--- src/rtl/btn_pkg.sv ---
// ---------------------------------------------------------------------------
// btn_pkg
// Shared definitions for the push-button pulse generator:
//   - btn_state_t   : FSM state encoding
//   - btn_cnt_width : width needed by the debounce/hold/repeat counters, so
//                     every counter can hold (largest parameter - 1)
// ---------------------------------------------------------------------------
package btn_pkg;

    typedef enum logic [2:0] {
        ST_IDLE         = 3'd0,
        ST_PRESS_WAIT   = 3'd1,
        ST_HELD         = 3'd2,
        ST_REPEAT       = 3'd3,
        ST_RELEASE_WAIT = 3'd4
    } btn_state_t;

    // Width of a counter that must reach (max(deb, hold, rep) - 1).
    // Never returns less than 1 so the counters always have a real bit.
    function automatic int btn_cnt_width(input int deb, input int hold, input int rep);
        int max_v;
        max_v = deb;
        max_v = (hold > max_v) ? hold : max_v;
        max_v = (rep > max_v) ? rep : max_v;
        return (max_v < 32'sd2) ? 32'sd1 : int'($clog2(max_v));
    endfunction

endpackage

--- src/rtl/sync_2ff.sv ---
// ---------------------------------------------------------------------------
// sync_2ff
// Single-bit two-flop synchronizer for bringing an asynchronous input into
// the clk domain. Both flops reset asynchronously to 0.
// Ports:
//   clk_i  - destination clock
//   rst_i  - asynchronous active-high reset
//   d_i    - asynchronous input
//   q_o    - synchronized output (two clk edges of latency)
// ---------------------------------------------------------------------------
module sync_2ff (
    input  logic clk_i,
    input  logic rst_i,
    input  logic d_i,
    output logic q_o
);

    logic meta_q;
    logic sync_q;

    // Two-stage shift register; meta_q may go metastable, sync_q is clean.
    always_ff @(posedge clk_i or posedge rst_i) begin
        if (rst_i) begin
            meta_q <= 1'b0;
            sync_q <= 1'b0;
        end else begin
            meta_q <= d_i;
            sync_q <= meta_q;
        end
    end

    assign q_o = sync_q;

endmodule

--- src/rtl/btn_pulse_gen.sv ---
// ---------------------------------------------------------------------------
// btn_pulse_gen
// Turns a raw, bouncy, asynchronous push-button into clean one-cycle enable
// pulses, with optional auto-repeat while the button is held, and exports the
// debounced button level.
// Parameters:
//   DEBOUNCE_CYCLES - stable synchronized samples to accept press/release (>=2)
//   HOLD_CYCLES     - cycles in HELD after the first pulse before repeating (>=2)
//   REPEAT_CYCLES   - auto-repeat pulse period (>=2)
//   REPEAT_EN       - 1: auto-repeat on long hold, 0: one pulse per press
// Ports:
//   clk       - system clock, rising edge
//   rst       - asynchronous active-high reset
//   btn_in    - raw button, asynchronous to clk, may bounce
//   pulse_out - registered single-cycle enable pulse
//   btn_level - registered debounced button level
// ---------------------------------------------------------------------------
module btn_pulse_gen
    import btn_pkg::*;
#(
    parameter int DEBOUNCE_CYCLES = 16,
    parameter int HOLD_CYCLES     = 64,
    parameter int REPEAT_CYCLES   = 8,
    parameter bit REPEAT_EN       = 1'b1
) (
    input  logic clk,
    input  logic rst,
    input  logic btn_in,
    output logic pulse_out,
    output logic btn_level
);

    localparam int CNT_W = btn_cnt_width(DEBOUNCE_CYCLES, HOLD_CYCLES, REPEAT_CYCLES);

    localparam logic [CNT_W-1:0] DB_LAST   = CNT_W'(DEBOUNCE_CYCLES - 1);
    localparam logic [CNT_W-1:0] HOLD_LAST = CNT_W'(HOLD_CYCLES - 1);
    localparam logic [CNT_W-1:0] REP_LAST  = CNT_W'(REPEAT_CYCLES - 1);

    // Reject parameter values too small for the counting scheme.
    if ((DEBOUNCE_CYCLES < 32'sd2) || (HOLD_CYCLES < 32'sd2) || (REPEAT_CYCLES < 32'sd2)) begin : g_param_check
        $error("btn_pulse_gen: DEBOUNCE_CYCLES, HOLD_CYCLES and REPEAT_CYCLES must all be >= 2");
    end

    logic             btn_s;
    btn_state_t       state_q,    state_d;
    logic [CNT_W-1:0] db_cnt_q,   db_cnt_d;
    logic [CNT_W-1:0] hold_cnt_q, hold_cnt_d;
    logic [CNT_W-1:0] rep_cnt_q,  rep_cnt_d;
    logic             pulse_q,    pulse_d;
    logic             level_q,    level_d;
    logic             db_inc_s;
    logic             hold_inc_s;
    logic             rep_inc_s;
    logic             entry_s;

    sync_2ff u_sync (
        .clk_i (clk),
        .rst_i (rst),
        .d_i   (btn_in),
        .q_o   (btn_s)
    );

    // Next-state logic; also decides which counter advances and when to pulse.
    always_comb begin
        state_d    = state_q;
        pulse_d    = 1'b0;
        db_inc_s   = 1'b0;
        hold_inc_s = 1'b0;
        rep_inc_s  = 1'b0;
        case (state_q)
            ST_IDLE: begin
                if (btn_s) begin
                    state_d = ST_PRESS_WAIT;
                end else begin
                    state_d = ST_IDLE;
                end
            end
            ST_PRESS_WAIT: begin
                if (!btn_s) begin
                    // Glitch: back to idle without any output activity.
                    state_d = ST_IDLE;
                end else if (db_cnt_q == DB_LAST) begin
                    state_d = ST_HELD;
                    pulse_d = 1'b1;
                end else begin
                    db_inc_s = 1'b1;
                end
            end
            ST_HELD: begin
                if (!btn_s) begin
                    state_d = ST_RELEASE_WAIT;
                end else if (REPEAT_EN && (hold_cnt_q == HOLD_LAST)) begin
                    state_d = ST_REPEAT;
                    pulse_d = 1'b1;
                end else if (hold_cnt_q != HOLD_LAST) begin
                    hold_inc_s = 1'b1;
                end else begin
                    // Without auto-repeat the hold timer simply saturates.
                    hold_inc_s = 1'b0;
                end
            end
            ST_REPEAT: begin
                if (!btn_s) begin
                    // Release wins: a pulse due on this cycle is dropped.
                    state_d = ST_RELEASE_WAIT;
                end else if (rep_cnt_q == REP_LAST) begin
                    pulse_d   = 1'b1;
                    rep_inc_s = 1'b1;
                end else begin
                    rep_inc_s = 1'b1;
                end
            end
            ST_RELEASE_WAIT: begin
                if (btn_s) begin
                    // Release bounce: resume holding, hold timer restarts.
                    state_d = ST_HELD;
                end else if (db_cnt_q == DB_LAST) begin
                    state_d = ST_IDLE;
                end else begin
                    db_inc_s = 1'b1;
                end
            end
            default: begin
                state_d = ST_IDLE;
            end
        endcase
    end

    // Counter next values; every state change clears all counters.
    always_comb begin
        entry_s = (state_d != state_q);
        if (entry_s) begin
            db_cnt_d   = '0;
            hold_cnt_d = '0;
            rep_cnt_d  = '0;
        end else begin
            db_cnt_d   = db_inc_s   ? (db_cnt_q + CNT_W'(1))   : db_cnt_q;
            hold_cnt_d = hold_inc_s ? (hold_cnt_q + CNT_W'(1)) : hold_cnt_q;
            if (rep_inc_s) begin
                rep_cnt_d = (rep_cnt_q == REP_LAST) ? '0 : (rep_cnt_q + CNT_W'(1));
            end else begin
                rep_cnt_d = rep_cnt_q;
            end
        end
    end

    // Debounced level is high whenever the next state is a "pressed" state.
    always_comb begin
        case (state_d)
            ST_HELD, ST_REPEAT, ST_RELEASE_WAIT: level_d = 1'b1;
            ST_IDLE, ST_PRESS_WAIT:              level_d = 1'b0;
            default:                             level_d = 1'b0;
        endcase
    end

    // State, counters and registered outputs.
    always_ff @(posedge clk or posedge rst) begin
        if (rst) begin
            state_q    <= ST_IDLE;
            db_cnt_q   <= '0;
            hold_cnt_q <= '0;
            rep_cnt_q  <= '0;
            pulse_q    <= 1'b0;
            level_q    <= 1'b0;
        end else begin
            state_q    <= state_d;
            db_cnt_q   <= db_cnt_d;
            hold_cnt_q <= hold_cnt_d;
            rep_cnt_q  <= rep_cnt_d;
            pulse_q    <= pulse_d;
            level_q    <= level_d;
        end
    end

    assign pulse_out = pulse_q;
    assign btn_level = level_q;

endmodule

--- config.mk ---
export PLATFORM = ihp-sg13g2
export DESIGN_NAME = btn_pulse_gen
export DESIGN_NICKNAME = d
export VERILOG_FILES = /design/src/rtl/btn_pkg.sv /design/src/rtl/sync_2ff.sv /design/src/rtl/btn_pulse_gen.sv
export SDC_FILE = /design/constraint.sdc
export NUM_CORES = 1
export LEC_CHECK = 0
export ABC_AREA = 1
export BUFFER_PORTS_ARGS = -buffer_cell sg13g2_buf_4
export CORE_MARGIN = 22
export CORE_UTILIZATION = 45
export CTS_CLUSTER_SIZE = 6
export DETAILED_ROUTE_END_ITERATION = 10
export SETUP_SLACK_MARGIN = 0.2
export SLEW_MARGIN = 0
export SYNTH_ARGS = -nofsm -noshare
export SYNTH_HDL_FRONTEND = slang
export SYNTH_SLANG_ARGS = --single-unit
--- constraint.sdc ---
create_clock -name clk -period 1.3 [get_ports clk]
set_clock_uncertainty 0.05 [all_clocks]
set_input_delay 0.065 -clock clk [delete_from_list [all_inputs] [get_ports clk]]
set_output_delay 0.065 -clock clk [all_outputs]
set_load 0.05 [all_outputs]
==> flow_summary.yaml, run 1 <==
timing:
  rsz0062_at_grt: "true"
  min_period_ps: 1190
  finalSetupTns_ps: 0
  slew_headroom_pct: 90.4
  drv_fanout: 0
  setup_viol_count_final: 0
  tightest_slew_ps: 241
  timing.hold.ws_ps: 149
  postLayoutSetupSlackWorst_ps: 105
  slew_violations: 0
  max_freq_ghz: 0.837
  finalHoldViolations: 0
  timing.final.crit_share_pct: 91.9
yosys:
  ys_ff_latch: 25
  syn-mean-instance-area_um2: 16.0
  synth_top_area_share_pct: 51.6
  ys_warn_count: 1
  yosysUniqueCellTypes: 24
  syn-num-nets: 151
  synth_compound_area_share_pct: 5.89
  ys_seq_area_share_pct: 51.6
  synth_comb_area_leader: "simple AND/OR/NAND/NOR gates"
  yosysTopAreaCell: "dfrbpq_1"
  syn_area_mm2: 0.00237
  syn_inst: 148
  synthTopCellsByArea: "dfrbpq_1 52%, nor2_2 6.4%, nand2_1 6.1%"
  muxShareOfSynthArea_pct: 0
  synthXorXnorAreaFrac_pct: 5.50
  synthSimpleGateAreaFrac_pct: 30.2
worst_setup_path:
  crit_family: "simple AND/OR/NAND/NOR gates"
  required_ps: 1320
  path_depth: 8
  max_stage_delay_ps: 210
  path_max_fanout: 6
  worstSetupStartpointType: "register"
  critPathKind: "reg -> reg"
  arrival_ps: 1210
  crit_path_top_delay_cell: "dfrbpq_2"
  cp_num_buf_inv: 2
  cp-end-kind: "register"
  crit_chain: "buf_2 -> nor2_2 -> nand3_1 -> nand2b_1 -> nand3_1 -> nand3_1 -> buf_4 -> nor2b_1"
  r2r_cells: 8
  path_common_cell: "nand3_1"
clocking:
  root_buffer: "buf_4"
  cts.sinks: 25
  cts-htree-levels: 2
  cts_buffer_depth: 2
  clk_latency_ps: 190
  clkTransAtPathRegs_ps: 50
  cts_tree: "done"
  numCtsBuffers: 5
grt:
  grt_usage_pct: 3.82
  grt_antenna_before_repair: 0
  grt_max_degree: 9
  grt_pass1_wl_mm: 5.90
  grt_overflow: 0
  grt_pass1_vias: 1075
drt:
  drc: 0
  vias: 1032
  drt_wl_total_mm: 3.57
  drtPass1Iterations: 4
  postRouteAntennaNets: 0
  first_iter_violations: 58
  wl_per_cell_um: 18.4
  vias_per_cell: 5.32
job:
  cap_viol_max_count: 0
layout:
  area_growth_pct: 20.3
  num-nets-final: 196
  drive_gt1_share_pct: 33.0
  diodes: 0
  utilization_pct: 54.8
floorplanning:
  rows: 19
  coreArea_mm2: 0.00521
  ios: 5
  die-area_mm2: 0.0136
  floorplan.initialDensity_pct: 45.6
  nWellTaps: 0
  die_x_um: 117
  die_y_um: 117
placement:
  gp_congestion: 0.478
  hpwl_mm: 2.54
  port_buffers: 4
  place_ws_ps: -44.0
power:
  ir_worst_vdd_uv: 5060
  power.density_mw_per_mm2: 537
  design_power_total_mw: 1.53
  p_leak_nw: 159
outcome:
  status: "finished, final reports clean"
min_path:
  hp-class: "reg -> reg"
  hold_depth: 0
[through the flow]
stage	instance area, µm²	instances
5_1_grt	2850	194
3_5_place_dp	2440	160
6_report	2850	194
2_1_floorplan	2370	148
4_1_cts	2770	190
3_3_place_gp	2440	160
[sequential cells by signal (all words and copies together), names as in the netlist]
signal,count
u_sync.meta_q,1
u_sync.q_o,1
state_q,3
pulse_out,1
rep_cnt_q,6
db_cnt_q,6
btn_level,1
hold_cnt_q,6
[repair_timing]
action | 4_1_cts | 5_1_grt
hold endpoints to repair | 1 | 0
pin swaps | 16 | 11
setup endpoints to repair | 18 | 20
setup buffers | 21 | 4
hold buffers | 1 | 0
gates resized for setup | 23 | 11
[cell families (layout without fill, tap and decap cells)]
kind of cell | after synthesis | in the layout
and+or+nand+nor | 81 | 81
DFF | 25 | 25
AOI/OAI and AO/OA | 14 | 14
xor gates and xnor gates | 9 | 9
buffers and inverters | 19 | 65
[per-layer routing]
metal	vias up	share of wire, %	global-route usage (%)	routed length, µm
Metal5	-	0	0	0
Metal4	0	3.4	0.280	123
Metal3	28	41	5.84	1450
Metal2	420	56	9.72	2000
Metal1	584	-	-	-
[cells in the final DEF, fill, tap and decap left out, drive strengths merged, types with 2 or more instances in the layout]
| master | netlist | routed |
|---|---|---|
| nand2b | 8 | 8 |
| nor3 | 5 | 5 |
| buf | 2 | 44 |
| nand2 | 22 | 22 |
| xnor2 | 6 | 6 |
| nor2 | 25 | 25 |
| dfrbpq | 25 | 25 |
| inv | 17 | 20 |
| xor2 | 3 | 3 |
| nand4 | 2 | 2 |
| nand3 | 12 | 12 |
| o21ai | 3 | 3 |
| a21oi | 9 | 9 |
| nor2b | 6 | 6 |
[Yosys cell counts, drive strengths merged]
library cell,n
xnor2,6
or2,1
dfrbpq,25
nand4,2
buf,2
inv,17
nor2b,6
nor2,25
a221oi,1
nand2b,8
o21ai,3
a22oi,1
nand2,22
a21oi,9
nor3,5
nand3,12
xor2,3
[final timing paths]
path | slack, ps | endpoint | start
setup reg to reg | 110 | hold_cnt_q[2] | state_q[1]
hold reg to reg | 150 | u_sync.q_o | u_sync.meta_q
max in group asynchronous | 730 | db_cnt_q[4] | rst
min in group asynchronous | 170 | rep_cnt_q[2] | rst
hold / removal | 150 | u_sync.q_o | u_sync.meta_q
setup / recovery | 110 | hold_cnt_q[2] | state_q[1]
[power breakdown]
group	internal [mW]	switching, mW	total [mW]
Combinational	0.0590	0.0822	0.141
Sequential	1.06	0.0128	1.08
Clock	0.149	0.167	0.316
Total	1.27	0.262	1.53
[layout make-up]
class                   count  area, µm²
fillers                   298       2350
clock buffers               5       72.6
repair buffers             40        379
clock inverters             3       16.3
multi-input cells         104       1050
inverters                  17        103
flip-flops and latches     25       1240
[worst register-to-register path, delay by kind of cell (launching register included)]
kind	cells	stage delay (ps)
buffers and inverters	2	220
DFF	1	210
and+or+nand+nor	6	590
Power figures use the tool's default switching activity.
==> run 2: changes to the inputs <==
--- a/config.mk
+++ b/config.mk
@@ -5,12 +5,12 @@
 export SDC_FILE = /design/constraint.sdc
 export NUM_CORES = 1
 export LEC_CHECK = 0
-export ABC_AREA = 1
 export BUFFER_PORTS_ARGS = -buffer_cell sg13g2_buf_4
 export CORE_MARGIN = 22
-export CORE_UTILIZATION = 45
+export CORE_UTILIZATION = 58
 export CTS_CLUSTER_SIZE = 6
 export DETAILED_ROUTE_END_ITERATION = 10
+export PLACE_DENSITY = 0.78
 export SETUP_SLACK_MARGIN = 0.2
 export SLEW_MARGIN = 0
 export SYNTH_ARGS = -nofsm -noshare
==> flow_summary.yaml, run 2 <==
outcome:
  status: "finished, final reports clean"
placement:
  gp_congestion: 0.468
  port_buffers: 4
  hpwl_mm: 3.05
timing:
  finalSetupTns_ps: 0
  timing.hold.ws_ps: 148
  timing.final.crit_share_pct: 86.8
  min_period_ps: 1130
  tightest_slew_ps: 219
  drv_fanout: 0
  setup_viol_count_final: 0
  finalHoldViolations: 0
  slew_headroom_pct: 91.3
  slew_violations: 0
  rsz0062_at_grt: "true"
  max_freq_ghz: 0.886
yosys:
  synth.most_common_cell: "dfrbpq_1"
  ys_top_cells_by_count: "25 x dfrbpq_1, 14 x inv_1, 14 x nor2_1"
  ys_seq_area_share_pct: 48.2
  synthTopCellsByArea: "dfrbpq_1 48%, o21ai_1 4.3%, nor2_1 4.0%"
  yosysTopAreaCell: "dfrbpq_1"
  syn_inst: 159
  synth_top_area_share_pct: 48.2
  synthFlopType: "dfrbpq_1"
  ys_ff_latch: 25
  yosysUniqueCellTypes: 28
  syn_area_mm2: 0.00254
  syn-mean-instance-area_um2: 16.0
  ys_warn_count: 1
  syn-num-nets: 162
drt:
  postRouteAntennaNets: 0
  wl_per_cell_um: 23.1
  vias_per_cell: 6.52
  drt_wl_total_mm: 4.53
  drtPass1Iterations: 4
  first_iter_violations: 53
  vias: 1278
  drc: 0
power:
  power.density_mw_per_mm2: 464
  p_leak_nw: 97.8
  design_power_total_mw: 1.36
  ir_worst_vdd_uv: 3420
layout:
  layout_commonest_cell: "buf_1"
  final_cell_mix: "22 x buf_1, 17 x inv_1, 17 x dfrbpq_1, 13 x buf_2"
  top_regs: "db_cnt_q: 6 flops, hold_cnt_q: 6 flops, rep_cnt_q: 6 flops"
  area_growth_pct: 15.5
  drive_gt1_share_pct: 17.9
  num-nets-final: 198
  diodes: 0
  n_fill_cell: 195
clocking:
  cts-htree-levels: 2
  root_buffer: "buf_2"
  cts.sinks: 25
  cts_tree: "done"
  cts_buffer_depth: 2
  numCtsBuffers: 5
  clkTransAtPathRegs_ps: 70
  clk_latency_ps: 200
worst_setup_path:
  crit_family: "buffers and inverters"
  worstSetupStartpointType: "register"
  critPathKind: "reg -> reg"
  crit_path_top_delay_cell: "dfrbpq_2"
  max_stage_delay_ps: 220
  path_max_fanout: 7
  crit_chain: "buf_2 -> nor3_1 -> a221oi_1 -> buf_2 -> buf_2 -> a21oi_1"
  cp-end-kind: "register"
  cp_num_buf_inv: 3
  arrival_ps: 1160
  required_ps: 1330
  path_common_cell: "buf_2"
job:
  cap_viol_max_count: 0
floorplanning:
  die-area_mm2: 0.0121
  rows: 17
  die_x_um: 110
  nWellTaps: 0
  floorplan.initialDensity_pct: 60.1
  coreArea_mm2: 0.00423
  ios: 5
  die_y_um: 110
min_path:
  hp-class: "in -> async"
grt:
  grt_antenna_before_repair: 0
  grt_usage_pct: 4.96
  grt_pass1_vias: 1229
  grt_max_degree: 9
  grt_pass1_wl_mm: 6.87
  grt_overflow: 0
[run 2: changes by cell type in the layout (fill, tap and decap cells not counted), sizes merged, moves of 4 or more]
cell and change:
nand2 -12, nor2 -11, nand3 -9, o21ai +9, nand2b -6, or3 +6
a221oi +5, and2 +5, nor3 +4
[run 2: cell families (layout without fill, tap and decap cells)]
kind of cell / after synthesis / in the layout / share of synthesized area, %
XOR/XNOR: 5 / 5 / 2.86
flip-flops: 25 / 25 / 48.2
buffers and inverters: 24 / 61 / 6.93
AO/OA/AOI/OAI: 33 / 33 / 13.4
AND/OR/NAND/NOR: 69 / 69 / 25.6
multiplexers: 3 / 3 / 2.93
[run 2: layer usage]
layer	up-vias	GRT usage (%)	share of wire, %	wire, µm
Metal1	647	-	-	-
Metal2	576	12.4	52	2360
Metal3	55	7.73	41	1840
Metal4	0	0.318	7.5	340
Metal5	-	0	0	0
[run 2: metrics by stage]
stage / area, µm² / worst slack [ps] / util [%] / cells
after floorplan: 2540 / 278 / - / 159
after global placement: 2630 / 130 / 62.2 / 171
after detailed placement: 2630 / 53.7 / 62.2 / 171
after CTS: 2830 / 201 / 66.9 / 191
after global routing: 2930 / 82.9 / 69.4 / 196
final: 2930 / 171 / 69.4 / 196
[run 2: worst register-to-register path, stage by stage (launching register included)]
cell	delay, ps
dfrbpq_2	220
buf_2	120
nor3_1	210
a221oi_1	150
buf_2	110
buf_2	90
a21oi_1	60
[run 2: repair_timing]
item,4_1_cts,5_1_grt
endpoints found under the hold margin,1,0
gates resized for setup,14,14
hold buffers,1,0
setup buffers,11,5
pin swaps,4,5
setup endpoints to repair,20,17
[run 2: path summary, 6_finish.rpt]
kind | to | depth (start not counted) | from | slack (ps)
setup / recovery | hold_cnt_q[3] | 6 | state_q[0] | 170
hold / removal | db_cnt_q[0] | 2 | rst | 150
setup reg to reg | hold_cnt_q[3] | 6 | state_q[0] | 170
hold reg to reg | u_sync.q_o | 0 | u_sync.meta_q | 160
max in group asynchronous | rep_cnt_q[0] | 3 | rst | 780
min in group clk | u_sync.q_o | 0 | u_sync.meta_q | 160
[run 2: final cells by class]
| type | count | area (µm²) | share of cell area [%] |
|---|---|---|---|
| Timing Repair Buffer | 39 | 392 | 13.4 |
| Sequential cell | 25 | 1240 | 42.2 |
| Clock buffer | 5 | 45.4 | 1.55 |
| Multi-Input combinational cell | 110 | 1160 | 39.7 |
| Inverter | 14 | 76.2 | 2.60 |
| Clock inverter | 3 | 16.3 | 0.557 |
[run 2: report_power, final]
| group | switching (mW) | internal, mW | total (mW) |
|---|---|---|---|
| registers | 0.00804 | 1.04 | 1.05 |
| logic | 0.0425 | 0.0317 | 0.0741 |
| clock network | 0.154 | 0.0842 | 0.238 |
==> run 3: changes to the inputs <==
--- a/config.mk
+++ b/config.mk
@@ -10,6 +10,7 @@
 export CORE_UTILIZATION = 58
 export CTS_CLUSTER_SIZE = 6
 export DETAILED_ROUTE_END_ITERATION = 10
+export GPL_TIMING_DRIVEN = 0
 export PLACE_DENSITY = 0.78
 export SETUP_SLACK_MARGIN = 0.2
 export SLEW_MARGIN = 0
==> flow_summary.yaml, run 3 (same netlist as run 2, synthesis figures left out) <==
layout:
  top_regs: "db_cnt_q: 6 flops, hold_cnt_q: 6 flops, rep_cnt_q: 6 flops"
  multi_input_area_mm2: 0.00120
  fin_cells: 213
  layout_commonest_cell: "buf_1"
  n_fill_cell: 180
  seq_area_mm2: 0.00124
  area_growth_pct: 27.3
  design_area_mm2: 0.00323
  drive_gt1_share_pct: 26.3
  num-nets-final: 215
  diodes: 0
  final_cell_mix: "29 x buf_1, 16 x buf_2, 15 x dfrbpq_1, 14 x inv_1, 12 x o21ai_1"
grt:
  grt_max_degree: 9
  grt_pass1_wl_mm: 7.79
  grt_antenna_before_repair: 0
  grt_usage_pct: 5.78
  grt_overflow: 0
  grt_pass1_vias: 1276
drt:
  drc: 0
  first_iter_violations: 79
  vias: 1395
  vias_per_cell: 6.55
  postRouteAntennaNets: 0
  drt_wl_total_mm: 5.02
  drtPass1Iterations: 4
  wl_per_cell_um: 23.5
floorplanning:
  ios: 5
  rows: 17
  die-area_mm2: 0.0121
  floorplan.initialDensity_pct: 60.1
  nWellTaps: 0
  die_y_um: 110
  die_x_um: 110
  coreArea_mm2: 0.00423
worst_setup_path:
  max_stage_delay_ps: 180
  critPathKind: "reg -> reg"
  timing.rr.start: "state_q[2]"
  cp-end-kind: "register"
  r2r_cells: 8
  required_ps: 1360
  path_common_cell: "buf_8"
  worstSetupStartpointType: "register"
  crit_family: "simple AND/OR/NAND/NOR gates"
  arrival_ps: 1240
  rrSetupSlack_ps: 120
  crit_path_top_delay_cell: "dfrbpq_1"
  r2r_end: "hold_cnt_q[3]"
  cp_num_buf_inv: 4
  crit_chain: "buf_4 -> buf_8 -> nand3b_1 -> buf_2 -> buf_8 -> or4_1 -> or3_1 -> a21oi_1"
  path_max_fanout: 5
timing:
  finalSetupTns_ps: 0
  min_period_ps: 1180
  timing.hold.ws_ps: 155
  drv_fanout: 0
  timing.final.crit_share_pct: 90.4
  max_freq_ghz: 0.850
  finalHoldViolations: 0
  rsz0062_at_grt: "true"
  tightest_slew_ps: 240
  setup_viol_count_final: 0
  slew_violations: 0
  slew_headroom_pct: 90.4
clocking:
  cts-htree-levels: 2
  cts.sinks: 25
  clk_latency_ps: 220
  root_buffer: "buf_2"
  numCtsBuffers: 5
  cts_tree: "done"
  clkTransAtPathRegs_ps: 90
  cts_buffer_depth: 2
placement:
  port_buffers: 4
  placed_cells: 174
  postPlaceCellArea_mm2: 0.00268
  hpwl_mm: 3.09
  gp_congestion: 0.464
power:
  ir_worst_vdd_uv: 5070
  p_leak_nw: 85.1
  power.density_mw_per_mm2: 432
min_path:
  hp-class: "in -> async"
outcome:
  status: "finished, final reports clean"
job:
  cap_viol_max_count: 0
## run 3: cell count changes in the layout (fill, tap and decap cells not counted), moves of 2 or more
cell,previous run,this run
nor3_1,8,6
nor3_2,1,3
dfrbpq_2,8,10
inv_2,0,3
inv_1,17,14
buf_8,3,8
buf_1,22,29
buf_2,13,16
dfrbpq_1,17,15
## run 3: metrics by stage
stage               power, mW  utilization [%]  worst slack [ps]
CTS                      1.38             72.6               124
detailed placement       1.12             63.4              -106
global route             1.43             76.5              59.6
finish                   1.40             76.5               124
floorplan                1.10                -               278
global placement         1.12             61.5               115
## run 3: area by class of cell
class                   count  share of cell area, %
multi-input cells         110                   37.1
clock inverters             3                  0.505
repair buffers             46                   15.7
inverters                  14                   2.53
flip-flops and latches     25                   38.4
plain buffers              10                   4.32
clock buffers               5                   1.40
## run 3: worst max path at each step
stage             startpoint            end  slack, ps  cells past startpoint
2_1_floorplan  hold_cnt_q[0]   rep_cnt_q[0]        280                      5
3_3_place_gp   hold_cnt_q[0]   rep_cnt_q[5]        110                      5
3_5_place_dp      u_sync.q_o  hold_cnt_q[3]       -110                      8
4_1_cts           state_q[2]  hold_cnt_q[3]        120                      8
5_1_grt           state_q[2]  hold_cnt_q[5]         60                      9
6_report          state_q[2]  hold_cnt_q[3]        120                      8
## run 3: power by group
group	switching [mW]	internal [mW]	total, mW
Combinational	0.0530	0.0475	0.100
Clock	0.169	0.0844	0.253
Sequential	0.00428	1.04	1.04
## run 3: metal layers
layer | vias to the layer above | global-route usage (%) | wire [µm]
Metal3 | 73 | 8.35 | 1890
Metal5 | - | 0 | 0
Metal2 | 640 | 15.4 | 2780
Metal1 | 682 | - | -
Metal4 | 0 | 0.357 | 346
## run 3: worst reg2reg max path, delay by kind of cell (launching register included)
kind | cells | stage delay, ps
simple gates | 3 | 440
buf+inv | 4 | 330
flops | 1 | 180
compound gates | 1 | 70
## run 3: what timing repair did
action                                 4_1_cts  5_1_grt
gates resized for setup                     37       18
setup endpoints to repair                   20       21
gates cloned                                 0        0
endpoints found under the hold margin        1        0
pin swaps                                   10       10
setup buffers                               22        8
hold buffers                                 1        0
